This run uses the ASAP7 PDK with modified .lib files. The gates' delay, capacitance and power values were changed, so the results differ from those of the original ASAP7. The other PDK files (.lef, .gds, wire RC) are unchanged.

<file path="src/rtl/top_pc_pkg.sv">
// Shared constants for the fetch front end:
// widths, field positions and the boot program.
package top_pc_pkg;

    localparam int PC_W      = 8;
    localparam int INSN_W    = 32;
    localparam int ROM_DEPTH = 64;
    localparam int ROM_AW    = $clog2(ROM_DEPTH);

    localparam int RD_LSB  = 7;
    localparam int RD_MSB  = 11;
    localparam int RS1_LSB = 15;
    localparam int RS1_MSB = 19;
    localparam int RS2_LSB = 20;
    localparam int RS2_MSB = 24;
    localparam int IMM_LSB = 20;
    localparam int IMM_MSB = 31;

    localparam logic [INSN_W-1:0] INSN_NOP = 32'h0000_0013;

    typedef logic [INSN_W-1:0] rom_t [ROM_DEPTH];

    localparam rom_t ROM_INIT = '{
        0:       32'h0050_0093,
        1:       32'h00A0_0113,
        2:       32'h0020_81B3,
        3:       32'hFFF0_0213,
        default: INSN_NOP
    };

endpackage

</file>
<file path="src/rtl/top_pc_if.sv">
// Fetch bundle: PC, raw instruction and
// decoded register/immediate fields.
interface top_pc_if;
    import top_pc_pkg::*;

    logic [PC_W-1:0]            next;
    logic [PC_W-1:0]            current;
    logic [RD_MSB-RD_LSB:0]     RD;
    logic [RS1_MSB-RS1_LSB:0]   RS1;
    logic [RS2_MSB-RS2_LSB:0]   RS2;
    logic [IMM_MSB-IMM_LSB:0]   IMM;
    logic [INSN_W-1:0]          out;

    modport master (
        output next, current, RD, RS1, RS2, IMM, out
    );

    modport slave (
        input next, current, RD, RS1, RS2, IMM, out
    );

endinterface

</file>
<file path="src/rtl/top_pc_imem.sv">
// Read-only instruction ROM with a combinational
// word-addressed read port.
module pc_imem
    import top_pc_pkg::*;
#(
    parameter int DEPTH = ROM_DEPTH
) (
    input  logic [$clog2(DEPTH)-1:0] i_addr,
    output logic [INSN_W-1:0]        o_data
);

    // Asynchronous lookup of the boot program word.
    always_comb begin
        o_data = ROM_INIT[i_addr];
    end

endmodule

</file>
<file path="src/rtl/top_pc.sv">
// Sequential PC with ROM fetch and raw field
// extraction; no branches or stalls.
module top_pc
    import top_pc_pkg::*;
#(
    parameter int DEPTH = ROM_DEPTH
) (
    input  logic      clk,
    input  logic      reset,
    top_pc_if.master  bus
);

    localparam int AW = $clog2(DEPTH);

    logic [PC_W-1:0]   r_current;
    logic [PC_W-1:0]   w_next;
    logic [INSN_W-1:0] w_insn;

    // Next fetch address; wraps naturally at 8 bits.
    always_comb begin
        w_next = r_current + PC_W'(4);
    end

    // PC register; reset wins over the increment.
    always_ff @(posedge clk) begin
        if (reset) begin
            r_current <= '0;
        end else begin
            r_current <= w_next;
        end
    end

    pc_imem #(
        .DEPTH (DEPTH)
    ) u_imem (
        .i_addr (r_current[AW+1:2]),
        .o_data (w_insn)
    );

    // Drive the bundle; fields are plain slices.
    always_comb begin
        bus.next    = w_next;
        bus.current = r_current;
        bus.out     = w_insn;
        bus.RD      = w_insn[RD_MSB:RD_LSB];
        bus.RS1     = w_insn[RS1_MSB:RS1_LSB];
        bus.RS2     = w_insn[RS2_MSB:RS2_LSB];
        bus.IMM     = w_insn[IMM_MSB:IMM_LSB];
    end

endmodule

</file>
<file path="src/flat_wrapper.sv">
// flat-port wrapper written by rule: the top's interface ports become plain ports
module top_pc_flat import top_pc_pkg::*;
#(
    parameter int DEPTH = ROM_DEPTH
)
  (clk, reset, bus_next, bus_current, bus_RD, bus_RS1, bus_RS2, bus_IMM, bus_out);
  top_pc_if bus_i ();
  input  logic clk;
  input  logic reset;
  output wire logic [$bits(bus_i.next)-1:0] bus_next;
  output wire logic [$bits(bus_i.current)-1:0] bus_current;
  output wire logic [$bits(bus_i.RD)-1:0] bus_RD;
  output wire logic [$bits(bus_i.RS1)-1:0] bus_RS1;
  output wire logic [$bits(bus_i.RS2)-1:0] bus_RS2;
  output wire logic [$bits(bus_i.IMM)-1:0] bus_IMM;
  output wire logic [$bits(bus_i.out)-1:0] bus_out;
  assign bus_next = bus_i.next;
  assign bus_current = bus_i.current;
  assign bus_RD = bus_i.RD;
  assign bus_RS1 = bus_i.RS1;
  assign bus_RS2 = bus_i.RS2;
  assign bus_IMM = bus_i.IMM;
  assign bus_out = bus_i.out;
  top_pc #(.DEPTH(DEPTH)) u_core (.clk(clk), .reset(reset), .bus(bus_i));
endmodule
</file>
<file path="config.mk">
export PLATFORM = asap7
export DESIGN_NAME = top_pc_flat
export DESIGN_NICKNAME = d
export VERILOG_FILES = /design/src/rtl/top_pc_pkg.sv /design/src/rtl/top_pc_if.sv /design/src/rtl/top_pc_imem.sv /design/src/rtl/top_pc.sv /design/src/flat_wrapper.sv
export SDC_FILE = /design/constraint.sdc
export NUM_CORES = 1
export LEC_CHECK = 0
export ABC_AREA = 1
export BC_NLDM_LIB_FILES = /design/modified/asap7sc7p5t_AO_RVT_FF_nldm_211120.lib /design/modified/asap7sc7p5t_INVBUF_RVT_FF_nldm_220122.lib /design/modified/asap7sc7p5t_OA_RVT_FF_nldm_211120.lib /design/modified/asap7sc7p5t_SIMPLE_RVT_FF_nldm_211120.lib /design/modified/asap7sc7p5t_SEQ_RVT_FF_nldm_220123.lib
export BUFFER_PORTS_ARGS = -buffer_cell BUFx2_ASAP7_75t_R
export CORE_ASPECT_RATIO = 1.25
export CORE_MARGIN = 2.5
export CORE_UTILIZATION = 40
export CORNER = BC
export DETAILED_ROUTE_END_ITERATION = 16
export PLACE_DENSITY_LB_ADDON = 0.3
export SLEW_MARGIN = 15
export SYNTH_ARGS = -nofsm -noshare
export SYNTH_HDL_FRONTEND = slang
export SYNTH_SLANG_ARGS = --single-unit
</file>
<file path="constraint.sdc">
# times in ps, capacitances in fF
create_clock -name clk -period 310 [get_ports clk]
set_clock_uncertainty 10 [all_clocks]
set_input_delay 62 -clock clk [delete_from_list [all_inputs] [get_ports clk]]
set_output_delay 62 -clock clk [all_outputs]
set_load 2 [all_outputs]
</file>
<file path="asap7_excerpts/config.mk">
# From asap7/config.mk (excerpt)
# A value set with ?= is a default, which the design's own settings replace.
export DONT_USE_CELLS          = *x1p*_ASAP7* *xp*_ASAP7*
export DONT_USE_CELLS          += SDF* ICG*
export IO_PLACER_H             ?= M4
export IO_PLACER_V             ?= M5
export MIN_ROUTING_LAYER       ?= M2
export MIN_CLK_ROUTING_LAYER   ?= M4
export MAX_ROUTING_LAYER       ?= M7
</file>
<file path="asap7_excerpts/tech.lef">
# From asap7/lef/asap7_tech_1x_201209.lef (excerpt)
LAYER M1
  TYPE ROUTING ;
  DIRECTION VERTICAL ;
  PITCH 0.036 ;
  WIDTH 0.018 ;
END M1
LAYER M2
  TYPE ROUTING ;
  DIRECTION HORIZONTAL ;
  WIDTH 0.018 ;
  PITCH 0.045 0.036 ;
END M2
LAYER M3
  TYPE ROUTING ;
  DIRECTION VERTICAL ;
  PITCH 0.036 ;
  WIDTH 0.018 ;
END M3
LAYER M4
  TYPE ROUTING ;
  DIRECTION HORIZONTAL ;
  PITCH 0.048 ;
  WIDTH 0.024 ;
END M4
LAYER M5
  TYPE ROUTING ;
  DIRECTION VERTICAL ;
  PITCH 0.048 ;
  WIDTH 0.024 ;
END M5
LAYER M6
  TYPE ROUTING ;
  DIRECTION HORIZONTAL ;
  PITCH 0.064 ;
  WIDTH 0.032 ;
END M6
LAYER M7
  TYPE ROUTING ;
  DIRECTION VERTICAL ;
  PITCH 0.064 ;
  WIDTH 0.032 ;
  TYPE ROUTING ;
  DIRECTION VERTICAL ;
END M7
# From asap7/lef/asap7sc7p5t_28_R_1x_220121a.lef (excerpt)
SITE asap7sc7p5t
  CLASS CORE ;
  SIZE 0.054 BY 0.270 ;
END asap7sc7p5t
</file>
<file path="asap7_excerpts/setRC.tcl">
# From asap7/setRC.tcl (excerpt)
# Resistance in kohm and capacitance in fF, per um of wire. Final timing uses extracted values instead.
set_layer_rc -layer M2 -resistance 4.62311E-02 -capacitance 1.84542E-01
set_layer_rc -layer M3 -resistance 3.63251E-02 -capacitance 1.53955E-01
set_layer_rc -layer M4 -resistance 2.03083E-02 -capacitance 1.89434E-01
set_layer_rc -layer M5 -resistance 1.93005E-02 -capacitance 1.71593E-01
set_layer_rc -layer M6 -resistance 1.18619E-02 -capacitance 1.76146E-01
set_layer_rc -layer M7 -resistance 1.25311E-02 -capacitance 1.47030E-01
set_wire_rc -signal -resistance 3.23151E-02 -capacitance 1.73323E-01
set_wire_rc -clock -resistance 5.13971E-02 -capacitance 1.44549E-01
</file>
<file path="asap7_excerpts/modified/cells.lib">
/* Modified .lib (not the original ASAP7 values) */
/* An excerpt, not the whole library; the values are the modified ones that the flow read. Cells:
   for some kinds of gate, the type with the most total area after synthesis (run 1). Some cells of
   the worst setup path after layout (run 1) are included. Delay tables are given for some arcs of
   that path, cut to the rows and columns near its slews and loads. The other tables are samples,
   cut to their first index points. Units and nominal conditions, the same in each file, are given
   once. Everything else is left out. */
/* /design/modified/asap7sc7p5t_INVBUF_RVT_FF_nldm_220122.lib (modified) */
library (asap7sc7p5t_INVBUF_RVT_FF_nldm_211120) {
  delay_model : table_lookup;
  capacitive_load_unit (1,ff);
  leakage_power_unit : "1pW";
  time_unit : "1ps";
  voltage_unit : "1V";
  input_threshold_pct_fall : 50;
  input_threshold_pct_rise : 50;
  nom_voltage : 0.77;
  output_threshold_pct_fall : 50;
  output_threshold_pct_rise : 50;
  slew_lower_threshold_pct_fall : 10;
  slew_lower_threshold_pct_rise : 10;
  slew_upper_threshold_pct_fall : 90;
  slew_upper_threshold_pct_rise : 90;
  lu_table_template (delay_template_7x7_x1) {
    variable_1 : input_net_transition;
    variable_2 : total_output_net_capacitance;
  }
  power_lut_template (power_template_7x7_x1) {
    variable_1 : input_transition_time;
    variable_2 : total_output_net_capacitance;
  }
  cell (BUFx2_ASAP7_75t_R) {
    area : 0.0729;
    leakage_power () {
      value : 133.077;
    }
    pin (Y) {
      direction : output;
      function : "A";
      max_capacitance : 92.16;
      timing () {
        related_pin : "A";
        timing_sense : positive_unate;
        timing_type : combinational;
        cell_fall (delay_template_7x7_x1) {
          index_1 ("5, 10");
          index_2 ("1.44, 2.88");
          values ( \
            "16.0741, 18.7266", \
            "18.0396, 20.6941" \
          );
        }
      }
      internal_power () {
        related_pin : "A";
        rise_power (power_template_7x7_x1) {
          index_1 ("5, 10");
          index_2 ("1.44, 2.88, 5.76");
          values ( \
            "0.128425, 0.134286, 0.140506", \
            "0.124581, 0.129684, 0.135606" \
          );
        }
      }
    }
    pin (A) {
      direction : input;
      capacitance : 0.611665;
      rise_capacitance : 0.611665;
      fall_capacitance : 0.611308;
    }
  }
  cell (INVx2_ASAP7_75t_R) {
    area : 0.05832;
    leakage_power () {
      value : 67.8417;
    }
    pin (Y) {
      direction : output;
      function : "!A";
      max_capacitance : 92.16;
      timing () {
        related_pin : "A";
        timing_sense : negative_unate;
        timing_type : combinational;
        cell_fall (delay_template_7x7_x1) {
          index_1 ("10, 20");
          index_2 ("1.44, 2.88, 5.76");
          values ( \
            "8.1039, 11.1654, 16.1771", \
            "10.1904, 14.2762, 20.519" \
          );
        }
      }
    }
    pin (A) {
      direction : input;
      capacitance : 1.05636;
      rise_capacitance : 1.05559;
      fall_capacitance : 1.05636;
    }
  }
}
/* /design/modified/asap7sc7p5t_SIMPLE_RVT_FF_nldm_211120.lib (modified) */
library (asap7sc7p5t_SIMPLE_RVT_FF_nldm_250407) {
  lu_table_template (delay_template_7x7) {
    variable_1 : input_net_transition;
    variable_2 : total_output_net_capacitance;
  }
  power_lut_template (power_template_7x7) {
    variable_1 : input_transition_time;
    variable_2 : total_output_net_capacitance;
  }
  cell (AND2x2_ASAP7_75t_R) {
    area : 0.08748;
    cell_leakage_power : 103.27;
    leakage_power () {
      value : 103.27;
    }
    pin (Y) {
      direction : output;
      function : "(A * B)";
      max_capacitance : 92.16;
      timing () {
        related_pin : "A";
        timing_sense : positive_unate;
        timing_type : combinational;
        cell_rise (delay_template_7x7) {
          index_1 ("5, 10");
          index_2 ("1.44, 2.88, 5.76");
          values ( \
            "16.5656, 19.4021, 24.2951", \
            "17.6713, 20.5051, 25.3917" \
          );
        }
      }
      internal_power () {
        related_pin : "B";
        rise_power (power_template_7x7) {
          index_1 ("5, 10, 20");
          index_2 ("1.44, 2.88, 5.76");
          values ( \
            "0.410007, 0.423698, 0.436876", \
            "0.403807, 0.415775, 0.430286", \
            "0.396005, 0.403407, 0.418951" \
          );
        }
      }
    }
    pin (A) {
      direction : input;
      capacitance : 0.684288;
      rise_capacitance : 0.684288;
      fall_capacitance : 0.670626;
    }
    pin (B) {
      direction : input;
      capacitance : 0.698183;
      rise_capacitance : 0.697128;
      fall_capacitance : 0.698183;
    }
  }
  cell (NAND2x1_ASAP7_75t_R) {
    area : 0.08748;
    pin (Y) {
      direction : output;
      function : "(!A) + (!B)";
      max_capacitance : 46.08;
      timing () {
        related_pin : "A";
        timing_sense : negative_unate;
        timing_type : combinational;
        cell_rise (delay_template_7x7) {
          index_1 ("20, 40, 80");
          index_2 ("0.72, 1.44");
          values ( \
            "15.6138, 18.6574", \
            "20.9455, 24.8572", \
            "28.7364, 33.8673" \
          );
        }
      }
    }
    pin (A) {
      direction : input;
      capacitance : 1.04661;
      rise_capacitance : 1.04661;
      fall_capacitance : 1.01395;
    }
    pin (B) {
      direction : input;
      capacitance : 1.04813;
      rise_capacitance : 1.04657;
      fall_capacitance : 1.04813;
    }
  }
  cell (NAND2x2_ASAP7_75t_R) {
    area : 0.1458;
    cell_leakage_power : 262.885;
    leakage_power () {
      value : 262.885;
    }
    pin (Y) {
      direction : output;
      function : "(!A) + (!B)";
      max_capacitance : 92.16;
    }
    pin (A) {
      direction : input;
      capacitance : 2.03612;
      rise_capacitance : 2.03612;
      fall_capacitance : 1.9751;
    }
    pin (B) {
      direction : input;
      capacitance : 2.15511;
      rise_capacitance : 2.15141;
      fall_capacitance : 2.15511;
    }
  }
  cell (NOR2x2_ASAP7_75t_R) {
    area : 0.1458;
    cell_leakage_power : 98.1707;
    leakage_power () {
      value : 98.1707;
    }
    pin (Y) {
      direction : output;
      function : "(!A * !B)";
      max_capacitance : 92.16;
      timing () {
        related_pin : "A";
        timing_sense : negative_unate;
        timing_type : combinational;
        cell_fall (delay_template_7x7) {
          index_1 ("40, 80, 160");
          index_2 ("5.76, 11.52");
          values ( \
            "28.5936, 39.2877", \
            "37.277, 51.301", \
            "48.8491, 67.4046" \
          );
        }
      }
    }
    pin (A) {
      direction : input;
      capacitance : 2.46672;
      rise_capacitance : 2.38537;
      fall_capacitance : 2.46672;
    }
    pin (B) {
      direction : input;
      capacitance : 2.6051;
      rise_capacitance : 2.6051;
      fall_capacitance : 2.60016;
    }
  }
  cell (TIEHIx1_ASAP7_75t_R) {
    area : 0.04374;
    cell_leakage_power : 0.856198;
    leakage_power () {
      value : 0.856198;
    }
    pin (H) {
      direction : output;
      function : "1";
    }
  }
  cell (XOR2x2_ASAP7_75t_R) {
    area : 0.16038;
    cell_leakage_power : 212.922;
    leakage_power () {
      value : 212.922;
    }
    pin (Y) {
      direction : output;
      function : "(A * !B) + (!A * B)";
      max_capacitance : 92.16;
      timing () {
        related_pin : "A";
        timing_sense : non_unate;
        timing_type : combinational;
        cell_rise (delay_template_7x7) {
          index_1 ("20, 40");
          index_2 ("2.88, 5.76");
          values ( \
            "29.886, 34.3148", \
            "33.661, 38.0784" \
          );
        }
      }
    }
    pin (A) {
      direction : input;
      capacitance : 1.15516;
      rise_capacitance : 1.06571;
      fall_capacitance : 1.15516;
    }
    pin (B) {
      direction : input;
      capacitance : 1.25482;
      rise_capacitance : 1.25482;
      fall_capacitance : 1.24723;
    }
  }
}
/* /design/modified/asap7sc7p5t_SEQ_RVT_FF_nldm_220123.lib (modified) */
library (asap7sc7p5t_SEQ_RVT_FF_nldm_220123) {
  lu_table_template (delay_template_7x7) {
    variable_1 : input_net_transition;
    variable_2 : total_output_net_capacitance;
  }
  power_lut_template (passive_power_template_7x1) {
    variable_1 : input_transition_time;
  }
  cell (DFFHQNx1_ASAP7_75t_R) {
    area : 0.2916;
    leakage_power () {
      value : 165.768;
    }
    pin (QN) {
      direction : output;
      function : "IQN";
      max_capacitance : 46.08;
      timing () {
        related_pin : "CLK";
        timing_sense : non_unate;
        timing_type : rising_edge;
        cell_rise (delay_template_7x7) {
          index_1 ("10, 20");
          index_2 ("5.76, 11.52");
          values ( \
            "67.5758, 87.8595", \
            "70.8518, 91.1172" \
          );
        }
      }
    }
    pin (CLK) {
      direction : input;
      capacitance : 0.495909;
      rise_capacitance : 0.491577;
      fall_capacitance : 0.495909;
      internal_power () {
        when : "(!D * !QN)";
        fall_power (passive_power_template_7x1) {
          index_1 ("5, 10");
          values ( \
            "0.518256, 0.514073" \
          );
        }
      }
    }
    pin (D) {
      direction : input;
      capacitance : 0.590282;
      rise_capacitance : 0.590282;
      fall_capacitance : 0.588293;
    }
    ff (IQN,IQNN) {
      clocked_on : "CLK";
      next_state : "!D";
    }
  }
}
</file>
The following results are with the modified .lib, not the original.
== After elaboration in Yosys (flattened, before gate mapping) ==
Memory sizes are Yosys's and may differ from the RTL's.
Index checks and enable logic that the tools add are counted.
Storage, ports and cells
  register bits after elaboration: 8
  bits in read-only memories: 2048
  bits of input ports: 2
  output and inout port bits: 75
  logic and storage cells: 7
  memories: 1
Memories
  (name not given): depth 64, width 32, rd ports 1, clocked after Yosys merged registers in 0, wr ports 0, RTL line top_pc_imem.sv:14  | o_data = ROM_INIT[i_addr];
Cells by class
  add/subtract/negate cells: 1
  order comparisons: 1
  muxes and demuxes: 2
  bitwise gates (word level): 1
Operator list (count)
  32-bit two-way mux: 2
  8-bit by 3-bit adder with 8-bit output, second input constant: 1
  7-bit >= comparator, second input constant: 1
  6-bit NOT with 7-bit output: 1

== Depth between registers and ports, before layout ==
Gate-level depths: netlist (run 1).
  depth in word-level cells: 4
  depth in mapped cells: 6
  mapped depth without buffers: 5

== Cells and area by module ==
A second synthesis (run 1) with hierarchy kept.
Second synthesis, totals
  cells, all modules: 108
  area, all modules: 9.871 sq um
By module, submodules not included
  top_pc: times used 1, cells an instance 68, area an instance 6.561 sq um, seq. area each 1.750 sq um
  pc_imem: times used 1, cells an instance 40, area an instance 3.310 sq um, seq. area each 0.000 sq um

== Worst setup path before layout (run 1) ==
No wires, ideal clock.
  path type: register -> output
  start point: register u_core.r_current[2], in the netlist u_core.bus.current[2]
  end point: output bus_out[8]
  arrival: 192.6 ps
  required time: 238.0 ps
  slack: 45.4 ps
  cell stages (with the launch flop): 7
  path buffers: 1
  path through: DFFHQNx1 NOR2x2 INVx3 NAND2x2 INVx3 AND2x2 BUFx2
On the way
  cells in the longest elaborated chain, start to end: 4
Ends and longest elaborated chain
  start, declared: RTL line top_pc.sv:15  | logic [PC_W-1:0] r_current;
  start signal, assigned: RTL line top_pc.sv:29  | r_current <= w_next;
  6-bit NOT with 7-bit output (implied by the code): RTL line top_pc_imem.sv:14
  memory 64 x 32 bit
  32-bit two-way mux (implied by the code) (2 in series): RTL line top_pc_imem.sv:14
  end, declared: RTL line flat_wrapper.sv:16  | output wire logic [$bits(bus_i.out)-1:0] bus_out;
No other way between the ends. The select of a mux whose other input is x is not followed.

== Worst setup path in the final report (run 1) ==
  start point: register u_core.r_current[2], in the netlist u_core.bus.current[2]
  end point: output bus_next[6]
On the way
  cells in the longest elaborated chain, start to end: 1
Ends and longest elaborated chain
  8-bit by 3-bit adder with 8-bit output: RTL line top_pc.sv:21  | w_next = r_current + PC_W'(4);
  end, declared: RTL line flat_wrapper.sv:10  | output wire logic [$bits(bus_i.next)-1:0] bus_next;
No other way between the ends.

== Cells and area after synthesis (run 1), for the excerpt's cell types ==
Instances and area
  BUFx2: count 57, total area 4.155 sq um
  DFFHQNx1: count 6, total area 1.750 sq um
  AND2x2: count 7, total area 0.612 sq um
  XOR2x2: count 3, total area 0.481 sq um
  NOR2x2: count 3, total area 0.437 sq um
  INVx2: count 5, total area 0.292 sq um
  NAND2x2: count 2, total area 0.292 sq um
  NAND2x1: count 3, total area 0.262 sq um
  TIEHIx1: count 1, total area 0.044 sq um
  other types (7): count 16, total area 1.196 sq um
  total: count 103, total area 9.521 sq um

== Cell delays on the worst setup path of the routed design (run 1) ==
With extracted wires. A load is pins plus wire; the timer also models wire resistance, so a delay can differ from the table's value at that load.
Start of the path
  path type: register -> output
  launch clock arrival: 32.7 ps
Arc by arc
  DFFHQNx1: timing arc CLK -> QN, edges rise -> rise, input wire delay 0.0 ps, slew at the input 11.5 ps, fanout 6, load capacitance 6.32 fF, arc delay 69.8 ps
  NOR2x2: timing arc A -> Y, edges rise -> fall, input wire delay 0.4 ps, slew at the input 58.6 ps, fanout 5, load capacitance 7.37 fF, arc delay 35.8 ps
  NAND2x1: timing arc A -> Y, edges fall -> rise, input wire delay 0.6 ps, slew at the input 44.1 ps, fanout 1, load capacitance 1.20 fF, arc delay 24.4 ps
  XOR2x2: timing arc A -> Y, edges rise -> rise, input wire delay 0.1 ps, slew at the input 25.7 ps, fanout 2, load capacitance 3.89 fF, arc delay 32.4 ps
  INVx2: timing arc A -> Y, edges rise -> fall, input wire delay 0.2 ps, slew at the input 16.5 ps, fanout 1, load capacitance 0.70 fF, arc delay 7.5 ps
  BUFx2: timing arc A -> Y, edges fall -> fall, input wire delay 0.0 ps, slew at the input 8.1 ps, fanout 1, load capacitance 2.44 fF, arc delay 19.0 ps
End of the path
  arrival: 223.3 ps
  required time: 238.0 ps
  slack: 14.7 ps

The following results are with the modified .lib, not the original.
==> results.json, run 1 <==
{
  "combinational_power_share_pct": 50.8,
  "data_arrival_time_of_the_worst_path_ps": 223,
  "cts_htree_levels": 1,
  "largest_register_ffs": 6,
  "netlist_instances": 103,
  "start_util_pct": 43.0,
  "numCtsBuffers": 3,
  "irDropWorstVdd_v": 0.00218,
  "synthMostInstantiatedCell": "BUFx2_ASAP7_75t_R",
  "fillers": 147,
  "place_inst": 158,
  "post_cts_hold_buffer_count": 0,
  "maxCapViolations": 0,
  "grt_remaining_overflow": 0,
  "fin_tns_setup_ps": 0,
  "final_util_pct": 51.5,
  "ys.warnings.count": 1,
  "intPower_uw": 41.5,
  "cts_setup_buffers": 0,
  "number_of_gates_resized_after_cts": 0,
  "vias": 661,
  "slew-limit-headroom_pct": 81.7,
  "number_of_search_and_repair_iterations_in_the_first_detailed_routing_pass": 4,
  "switching_share_pct": 51.0,
  "hold_class": "in -> reg",
  "grt_pass1_vias": 681,
  "ioPinCount": 77,
  "critPathCaptureType": "primary output",
  "dpl.hpwl_um": 297,
  "grt_start_max_net_pins": 20,
  "power.share.clock_pct": 21.3,
  "cts.path.max_buffers": 2,
  "yosysTopAreaCellShare_pct": 43.6,
  "areaGrowthSynthToFinish_pct": 19.9,
  "yosysTopAreaCell": "BUFx2_ASAP7_75t_R",
  "dieWidth_um": 9.36,
  "fin_nets": 127,
  "port-buffer-count": 51,
  "rsz0062_at_grt": "no",
  "mappedNetlistArea_um2": 9.52,
  "drt-wirelength-per-cell_um": 1.93,
  "drc": 0,
  "static-leakage-power_nw": 9.11,
  "cts_root_buffer": "BUFx2_ASAP7_75t_R",
  "via_per_inst": 4.11,
  "postLayoutCellArea_um2": 11.4,
  "cts_tree": "built",
  "placedInstanceArea_um2": 11.2,
  "outcome": "completed",
  "final_cell_count_no_fill": 161,
  "clk_transition_reported_paths_ps": 11,
  "hold_viol": 0,
  "synth.yosys.seq_area_share_pct": 18.4,
  "antenna_cells": 0,
  "drt_iter0_markers": 4,
  "drtAntennaViolNets": 0,
  "synth.top_cells.by_area": "BUFx2_ASAP7_75t_R (44%), DFFHQNx1_ASAP7_75t_R (18%), AND2x2_ASAP7_75t_R (6.4%)",
  "sequentialPowerShare_pct": 27.9,
  "asr_flop_ratio_synth_pct": 0,
  "dieHeight_um": 10.5,
  "final.hold.worst_slack_ps": 41.8,
  "std_cell_rows": 19,
  "pwr_density_cell_nw_per_um2": 7410,
  "global_route.usage.total_pct": 3.69,
  "fp.coreArea_um2": 22.2,
  "crit_fanout": 6,
  "period_share_pct": 95.2,
  "post_route_cells_drive_above_1_share_pct": 61.8,
  "critical_path_class": "reg -> out",
  "replace_congestion": 0.489,
  "period_needed_ps": 295,
  "synth.cells.most_frequent": "BUFx2_ASAP7_75t_R (57), AND2x2_ASAP7_75t_R (7), DFFHQNx1_ASAP7_75t_R (6), INVx1_ASAP7_75t_R (5), INVx2_ASAP7_75t_R (5)",
  "number_of_clock_sinks": 6,
  "synth_cell_type_count": 16,
  "switching_power_uw": 43.1,
  "worstSetupStartpointType": "register",
  "setup_viol": 0,
  "worst_ep_required_time_ps": 238,
  "slew_viol_final": 0,
  "synth.ff_latch_count": 6,
  "die-area_um2": 97.9,
  "worstMarginPinSlew_ps": 58.6,
  "max_clock_freq_ghz": 3.39,
  "clkLatencyLatePin_ps": 33,
  "ys.flop_type": "DFFHQNx1_ASAP7_75t_R",
  "grt_pass1_wl_um": 441,
  "synth_area_per_cell_um2": 0.0924,
  "wl_um": 310
}
[cells by family after synthesis]
family / count (synthesis) / share of synthesized area, %
xor+xnor: 3 / 5.05
buf+inv: 69 / 50.5
flops: 6 / 18.4
other cells: 2 / 0.919
simple gates: 23 / 25.1
[critical path, cell delays in order, from the launching register on]
cell                  delay [ps]
DFFHQNx1_ASAP7_75t_R          70
NOR2x2_ASAP7_75t_R            36
NAND2x1_ASAP7_75t_R           24
XOR2x2_ASAP7_75t_R            32
INVx2_ASAP7_75t_R              8
BUFx2_ASAP7_75t_R             19
[cell type report]
cell class,instances,area (um2),share of cell area (%)
tap,38,1.11,9.71
tie,25,1.09,9.58
timing repair buffer,51,3.72,32.6
clock buffer,3,0.219,1.92
multi-input combinational,26,2.87,25.2
sequential,6,1.75,15.3
inverter,12,0.656,5.75
[worst paths after layout]
path	from	end	slack (ps)	depth (start not counted)
setup / recovery	u_core.bus.current[2]	bus_next[6]	15	5
hold / removal	reset	u_core.bus.current[6]	42	2
setup reg to reg	u_core.bus.current[2]	u_core.bus.current[6]	121	4
hold reg to reg	u_core.bus.current[4]	u_core.bus.current[4]	61	2
[placed cells by master (no fill, tap or decap), drive strengths merged, types with 3 or more instances in the layout]
cell and count:
TIEHI 3, DFFHQN 6, NOR2 6, NAND2 5, XOR2 3, AND2 7
BUF 54, TIELO 22, AND3 3, INV 12
[metrics by stage]
step	worst slack, ps	total power, mW
5_1_grt	7.07	0.0898
6_report	14.7	0.0846
3_3_place_gp	53.7	0.0677
2_1_floorplan	45.4	0.0636
3_5_place_dp	52.4	0.0679
4_1_cts	13.7	0.0861
[routing by layer]
metal	wire, um	vias up	global-route usage [%]
M5	35	0	2.52
M7	0	-	0
M4	85	34	5.28
M3	105	81	5.60
M2	83	287	5.41
M6	0	0	0
M1	-	259	-
[power groups by stage]
| stage | Combinational (mW) | Sequential (mW) | Clock, mW |
|---|---|---|---|
| CTS | 0.0437 | 0.0236 | 0.0187 |
| global placement | 0.0435 | 0.0242 | 0 |
| detailed placement | 0.0437 | 0.0242 | 0 |
| global route | 0.0464 | 0.0237 | 0.0197 |
| floorplan | 0.0394 | 0.0243 | 0 |
| finish | 0.0430 | 0.0236 | 0.0181 |
Note: power is estimated with default switching activity, not from simulation.
==> run 2, diff against run 1 <==
--- a/config.mk
+++ b/config.mk
@@ -9,7 +9,7 @@
 export BC_NLDM_LIB_FILES = /design/modified/asap7sc7p5t_AO_RVT_FF_nldm_211120.lib /design/modified/asap7sc7p5t_INVBUF_RVT_FF_nldm_220122.lib /design/modified/asap7sc7p5t_OA_RVT_FF_nldm_211120.lib /design/modified/asap7sc7p5t_SIMPLE_RVT_FF_nldm_211120.lib /design/modified/asap7sc7p5t_SEQ_RVT_FF_nldm_220123.lib
 export BUFFER_PORTS_ARGS = -buffer_cell BUFx2_ASAP7_75t_R
 export CORE_ASPECT_RATIO = 1.25
-export CORE_MARGIN = 2.5
+export CORE_MARGIN = 1.2
 export CORE_UTILIZATION = 40
 export CORNER = BC
 export DETAILED_ROUTE_END_ITERATION = 16
The following results are with the modified .lib, not the original.
==> run 2 against run 1 <==
Effect of this change: largest power group unchanged; die area down 46%; total power down 1.9%; critical endpoint unchanged; utilization unchanged.
==> results.json, run 2 (synthesis gave the netlist of run 1 again) <==
{
  "grt_pass1_wl_um": 294,
  "multiInputGateArea_um2": 2.87,
  "clk_transition_reported_paths_ps": 11,
  "wl_um": 209,
  "fin_tns_setup_ps": 0,
  "crit_fanout": 6,
  "place_inst": 158,
  "r2r.worst_path.cells": 4,
  "fillers": 148,
  "drtAntennaViolNets": 0,
  "via_per_inst": 4.24,
  "drc": 0,
  "pwr_density_cell_nw_per_um2": 7270,
  "worstMarginPinSlew_ps": 58.8,
  "number_of_clock_sinks": 6,
  "data_arrival_time_of_the_worst_path_ps": 221,
  "slew-limit-headroom_pct": 81.6,
  "worstSetupStartpointType": "register",
  "post_cts_hold_buffer_count": 0,
  "dr.max_layer_used": "M5",
  "critical_path.reg2reg.startpoint": "u_core.bus.current[2]",
  "register_area_um2": 1.75,
  "dieWidth_um": 6.76,
  "route.m3.wl_um": 71,
  "period_share_pct": 94.5,
  "routedLengthm2_um": 65,
  "fp.coreArea_um2": 22.2,
  "clkLatencyLatePin_ps": 32,
  "replace_congestion": 0.479,
  "timing.rr.end": "u_core.bus.current[5]",
  "cts.path.max_buffers": 2,
  "number_of_search_and_repair_iterations_in_the_first_detailed_routing_pass": 2,
  "fin_nets": 127,
  "hold_class": "in -> reg",
  "irDropWorstVdd_v": 0.00201,
  "port-buffer-count": 51,
  "slew_viol_final": 0,
  "most_common_library_cell_in_the_layout_ignoring_fill_and_taps": "BUFx2_ASAP7_75t_R",
  "cts_tree": "built",
  "most-common-layout-cells": "BUFx2_ASAP7_75t_R (54), TIELOx1_ASAP7_75t_R (22), AND2x2_ASAP7_75t_R (7)",
  "numCtsBuffers": 3,
  "std_cell_rows": 19,
  "routed_length_on_m4_um": 42,
  "post_route_cells_drive_above_1_share_pct": 61.8,
  "critPathCaptureType": "primary output",
  "maxCapViolations": 0,
  "post-layout-total-power_uw": 83.0,
  "worst_setup_path_endpoint": "bus_next[6]",
  "largest_register_ffs": 6,
  "dpl.hpwl_um": 193,
  "die-area_um2": 53.1,
  "setup_viol": 0,
  "setup.worst_path.start": "u_core.bus.current[2]",
  "vias": 683,
  "period_needed_ps": 293,
  "grt_pass1_vias": 687,
  "max_clock_freq_ghz": 3.41,
  "drt-wirelength-per-cell_um": 1.30,
  "dieHeight_um": 7.85,
  "global_route.usage.total_pct": 4.47,
  "start_util_pct": 43.0,
  "drt_iter0_markers": 2,
  "cts_htree_levels": 1,
  "antenna_cells": 0,
  "areaGrowthSynthToFinish_pct": 19.9,
  "critical_path_class": "reg -> out",
  "r2r_setup_slack_ps": 122,
  "final_cell_count_no_fill": 161,
  "outcome": "completed",
  "static-leakage-power_nw": 9.11,
  "worst_ep_required_time_ps": 238,
  "grt_remaining_overflow": 0,
  "cts_setup_buffers": 0,
  "hold_viol": 0,
  "number_of_gates_resized_after_cts": 0,
  "cts_root_buffer": "BUFx2_ASAP7_75t_R",
  "rsz0062_at_grt": "no",
  "ioPinCount": 77,
  "grt_start_max_net_pins": 20
}
-- run 2: worst min-delay path by stage --
stage,start,end,slack [ps],cells after the start
floorplan,u_core.bus.current[4],u_core.bus.current[4],57,2
global placement,u_core.bus.current[4],u_core.bus.current[4],61,2
detailed placement,u_core.bus.current[4],u_core.bus.current[4],61,2
CTS,reset,u_core.bus.current[7],42,2
global route,reset,u_core.bus.current[6],42,2
finish,reset,u_core.bus.current[6],42,2
-- run 2: final cells by class --
class                   count  share of cell area (%)
repair buffers             51                    32.6
flip-flops and latches      6                    15.3
well taps                  38                    9.71
tie cells                  25                    9.58
multi-input cells          26                    25.2
clock buffers               3                    1.92
inverters                  12                    5.75
-- run 2: stage by stage --
stage | instance area (um2) | hold slack, ps | util (%) | worst slack (ps)
6_report | 11.4 | 41.8 | 51.5 | 17.0
5_1_grt | 11.4 | 41.6 | 51.5 | 7.79
4_1_cts | 11.4 | 41.7 | 51.5 | 15.6
3_5_place_dp | 11.2 | 60.8 | 50.5 | 52.8
2_1_floorplan | 10.5 | 56.9 | - | 45.4
3_3_place_gp | 11.2 | 60.5 | 50.5 | 54.1
-- run 2: critical path: stages (launching register included) --
cell	delay (ps)
DFFHQNx1_ASAP7_75t_R	70
NOR2x2_ASAP7_75t_R	36
NAND2x1_ASAP7_75t_R	24
XOR2x2_ASAP7_75t_R	32
INVx2_ASAP7_75t_R	7
BUFx2_ASAP7_75t_R	19
-- run 2: report_power, final --
| group | internal (mW) | switching, mW |
|---|---|---|
| sequential | 0.0217 | 0.00196 |
| clock | 0.00729 | 0.0104 |
| combinational | 0.0125 | 0.0292 |
-- run 2: metal layers --
layer  vias to the layer above  GRT usage [%]
M1                         259              -
M2                         305           7.32
M3                          82           7.72
M4                          37           4.06
M5                           0           3.38
M6                           0              0
M7                           -              0
==> run 3, diff against run 2 <==
--- a/config.mk
+++ b/config.mk
@@ -5,12 +5,11 @@
 export SDC_FILE = /design/constraint.sdc
 export NUM_CORES = 1
 export LEC_CHECK = 0
-export ABC_AREA = 1
 export BC_NLDM_LIB_FILES = /design/modified/asap7sc7p5t_AO_RVT_FF_nldm_211120.lib /design/modified/asap7sc7p5t_INVBUF_RVT_FF_nldm_220122.lib /design/modified/asap7sc7p5t_OA_RVT_FF_nldm_211120.lib /design/modified/asap7sc7p5t_SIMPLE_RVT_FF_nldm_211120.lib /design/modified/asap7sc7p5t_SEQ_RVT_FF_nldm_220123.lib
 export BUFFER_PORTS_ARGS = -buffer_cell BUFx2_ASAP7_75t_R
 export CORE_ASPECT_RATIO = 1.25
 export CORE_MARGIN = 1.2
-export CORE_UTILIZATION = 40
+export CORE_UTILIZATION = 39
 export CORNER = BC
 export DETAILED_ROUTE_END_ITERATION = 16
 export PLACE_DENSITY_LB_ADDON = 0.3
The following results are with the modified .lib, not the original.
==> run 3 against run 2 <==
Effect of this change: cell count decreased by 4.3%; synthesized cell count decreased by 6.8%; sequential share of layout area increased by 0.96 points; critical path depth decreased by 2; maximum frequency increased by 0.99%; worst setup slack improved by 2.9 ps; clock power about the same; die area decreased by 2.6%; largest cell class unchanged; flip-flop and latch count unchanged; highest routed layer unchanged.
==> results.json, run 3 <==
{
  "hold_class": "in -> reg",
  "asr_flop_ratio_synth_pct": 0,
  "mappedNetlistArea_um2": 8.92,
  "numCtsBuffers": 3,
  "fp.coreArea_um2": 21.6,
  "irDropWorstVdd_v": 0.00237,
  "use_m2_pct": 8.13,
  "grt_start_max_net_pins": 20,
  "critPathCaptureType": "primary output",
  "port-buffer-count": 51,
  "replace_congestion": 0.462,
  "sequentialPowerShare_pct": 27.7,
  "max_clock_freq_ghz": 3.45,
  "synth.ff_latch_count": 6,
  "number_of_search_and_repair_iterations_in_the_first_detailed_routing_pass": 2,
  "global_route.usage.total_pct": 4.46,
  "critPathMaxStageDelay_ps": 73,
  "hold_viol": 0,
  "netlist_instances": 96,
  "dpl.hpwl_um": 184,
  "worst_ep_required_time_ps": 238,
  "yosysTopAreaCell": "BUFx2_ASAP7_75t_R",
  "cts_setup_buffers": 0,
  "cts_root_buffer": "BUFx2_ASAP7_75t_R",
  "data_arrival_time_of_the_worst_path_ps": 218,
  "grt.m4_usage_pct": 3.79,
  "grt_remaining_overflow": 0,
  "die-area_um2": 51.7,
  "slew_viol_final": 0,
  "timing.rr.end": "u_core.bus.current[7]",
  "switching_share_pct": 50.4,
  "drt_iter0_markers": 7,
  "ys.warnings.count": 1,
  "critical_path.reg2reg.startpoint": "u_core.bus.current[2]",
  "drc": 0,
  "cp_slowest_cell": "DFFHQNx1_ASAP7_75t_R",
  "fin_tns_setup_ps": 0,
  "path_delay_family": "flip-flops",
  "intPower_uw": 44.0,
  "synth.top_cells.by_area": "BUFx2_ASAP7_75t_R (46%), DFFHQNx1_ASAP7_75t_R (20%), AND2x2_ASAP7_75t_R (8.8%)",
  "post_cts_hold_buffer_count": 0,
  "most-common-layout-cells": "BUFx2_ASAP7_75t_R (54), TIELOx1_ASAP7_75t_R (22), AND2x2_ASAP7_75t_R (9)",
  "synth_area_per_cell_um2": 0.0929,
  "cts_tree": "built",
  "worstSetupStartpointType": "register",
  "number_of_clock_sinks": 6,
  "outcome": "completed",
  "r2r.worst_path.cells": 3,
  "period_share_pct": 93.6,
  "maxCapViolations": 0,
  "grt_pass1_vias": 621,
  "std_cell_rows": 19,
  "antenna_cells": 0,
  "number_of_gates_resized_after_cts": 0,
  "critical_path_class": "reg -> out",
  "via_per_inst": 4.08,
  "dieWidth_um": 6.68,
  "critical_path.cell_chain": "OR5x1, XNOR2x2, BUFx2",
  "cts.path.max_buffers": 2,
  "cts_htree_levels": 1,
  "r2r_setup_slack_ps": 108,
  "drtAntennaViolNets": 0,
  "vias": 628,
  "synthMostInstantiatedCell": "BUFx2_ASAP7_75t_R",
  "pwr_density_cell_nw_per_um2": 8250,
  "post_route_cells_drive_above_1_share_pct": 60.3,
  "most_common_library_cell_in_the_layout_ignoring_fill_and_taps": "BUFx2_ASAP7_75t_R",
  "slew-limit-headroom_pct": 78.1,
  "worstMarginPinSlew_ps": 70.0,
  "synth.yosys.seq_area_share_pct": 19.6,
  "rsz0062_at_grt": "no",
  "setup.worst_path.start": "u_core.bus.current[2]",
  "worst_setup_path_endpoint": "bus_next[7]",
  "grt_pass1_wl_um": 287,
  "setup_viol": 0,
  "areaGrowthSynthToFinish_pct": 20.4,
  "ioPinCount": 77,
  "crit_fanout": 10,
  "number_of_stages_on_the_worst_setup_path": 3,
  "clk_transition_reported_paths_ps": 11,
  "start_util_pct": 41.3,
  "final_util_pct": 49.7,
  "wl_um": 200,
  "synth_cell_type_count": 17,
  "ys.flop_type": "DFFHQNx1_ASAP7_75t_R",
  "cp_num_buf_inv": 1,
  "combinational_power_share_pct": 52.7,
  "switching_power_uw": 44.7,
  "static-leakage-power_nw": 8.52,
  "power.share.clock_pct": 19.6,
  "clkLatencyLatePin_ps": 32,
  "drt-wirelength-per-cell_um": 1.30,
  "grt-busiest-layer": "M2",
  "grt.m3_usage_pct": 7.72,
  "largest_register_ffs": 6,
  "yosysTopAreaCellShare_pct": 45.8,
  "period_needed_ps": 290,
  "dieHeight_um": 7.75,
  "fin_nets": 120,
  "synth.cells.most_frequent": "BUFx2_ASAP7_75t_R (56), AND2x2_ASAP7_75t_R (9), INVx1_ASAP7_75t_R (8), DFFHQNx1_ASAP7_75t_R (6), XNOR2x2_ASAP7_75t_R (4)"
}
[run 3: power by group through the flow]
stage	clock network [mW]	registers, mW	logic (mW)
2_1_floorplan	0	0.0245	0.0442
3_3_place_gp	0	0.0252	0.0470
3_5_place_dp	0	0.0252	0.0474
4_1_cts	0.0175	0.0246	0.0474
5_1_grt	0.0191	0.0248	0.0500
6_report	0.0174	0.0246	0.0467
[run 3: kinds of logic after synthesis]
family / after synthesis / synth area share, %
AND/OR/NAND/NOR: 17 / 18.0
AO/OA/AOI/OAI: 1 / 1.14
flip-flops: 6 / 19.6
other: 2 / 0.980
XOR/XNOR: 5 / 8.99
buffers and inverters: 65 / 51.3
[run 3: final cells by class]
cell class / count / area [um2]
clock buffer: 3 / 0.219
fill: 137 / 10.9
inverter: 8 / 0.350
multi-input combinational: 23 / 2.51
sequential: 6 / 1.75
tap: 38 / 1.11
tie: 25 / 1.09
timing repair buffer: 51 / 3.72
[run 3: worst min-delay path by stage]
stage / from / to / slack [ps] / cells after the start
floorplan: u_core.bus.current[2] / u_core.bus.current[2] / 72 / 2
global placement: u_core.bus.current[2] / u_core.bus.current[2] / 71 / 1
detailed placement: u_core.bus.current[2] / u_core.bus.current[2] / 72 / 1
CTS: reset / u_core.bus.current[7] / 61 / 3
global route: reset / u_core.bus.current[7] / 63 / 3
finish: reset / u_core.bus.current[7] / 61 / 3
[run 3: worst min-delay path, stage by stage]
cell and delay [ps]:
BUFx2_ASAP7_75t_R 12, INVx1_ASAP7_75t_R 19, AND2x4_ASAP7_75t_R 24
[run 3: routing by layer]
metal	share of wire (%)	vias up	wire length, um
M7	0	-	0
M6	0	0	0
M5	10	0	20
M4	23	31	46
M3	35	81	69
M2	32	270	63
M1	-	246	-
[run 3: per-stage QoR]
step	power [mW]	cells	worst slack (ps)	cell area (um2)	hold slack, ps
6_report	0.0887	154	19.9	10.7	60.6
5_1_grt	0.0939	154	11.4	10.7	63.4
4_1_cts	0.0896	154	19.8	10.7	61.4
3_5_place_dp	0.0726	151	56.5	10.5	71.5
3_3_place_gp	0.0722	151	56.2	10.5	70.9
2_1_floorplan	0.0687	119	62.9	9.93	72.4
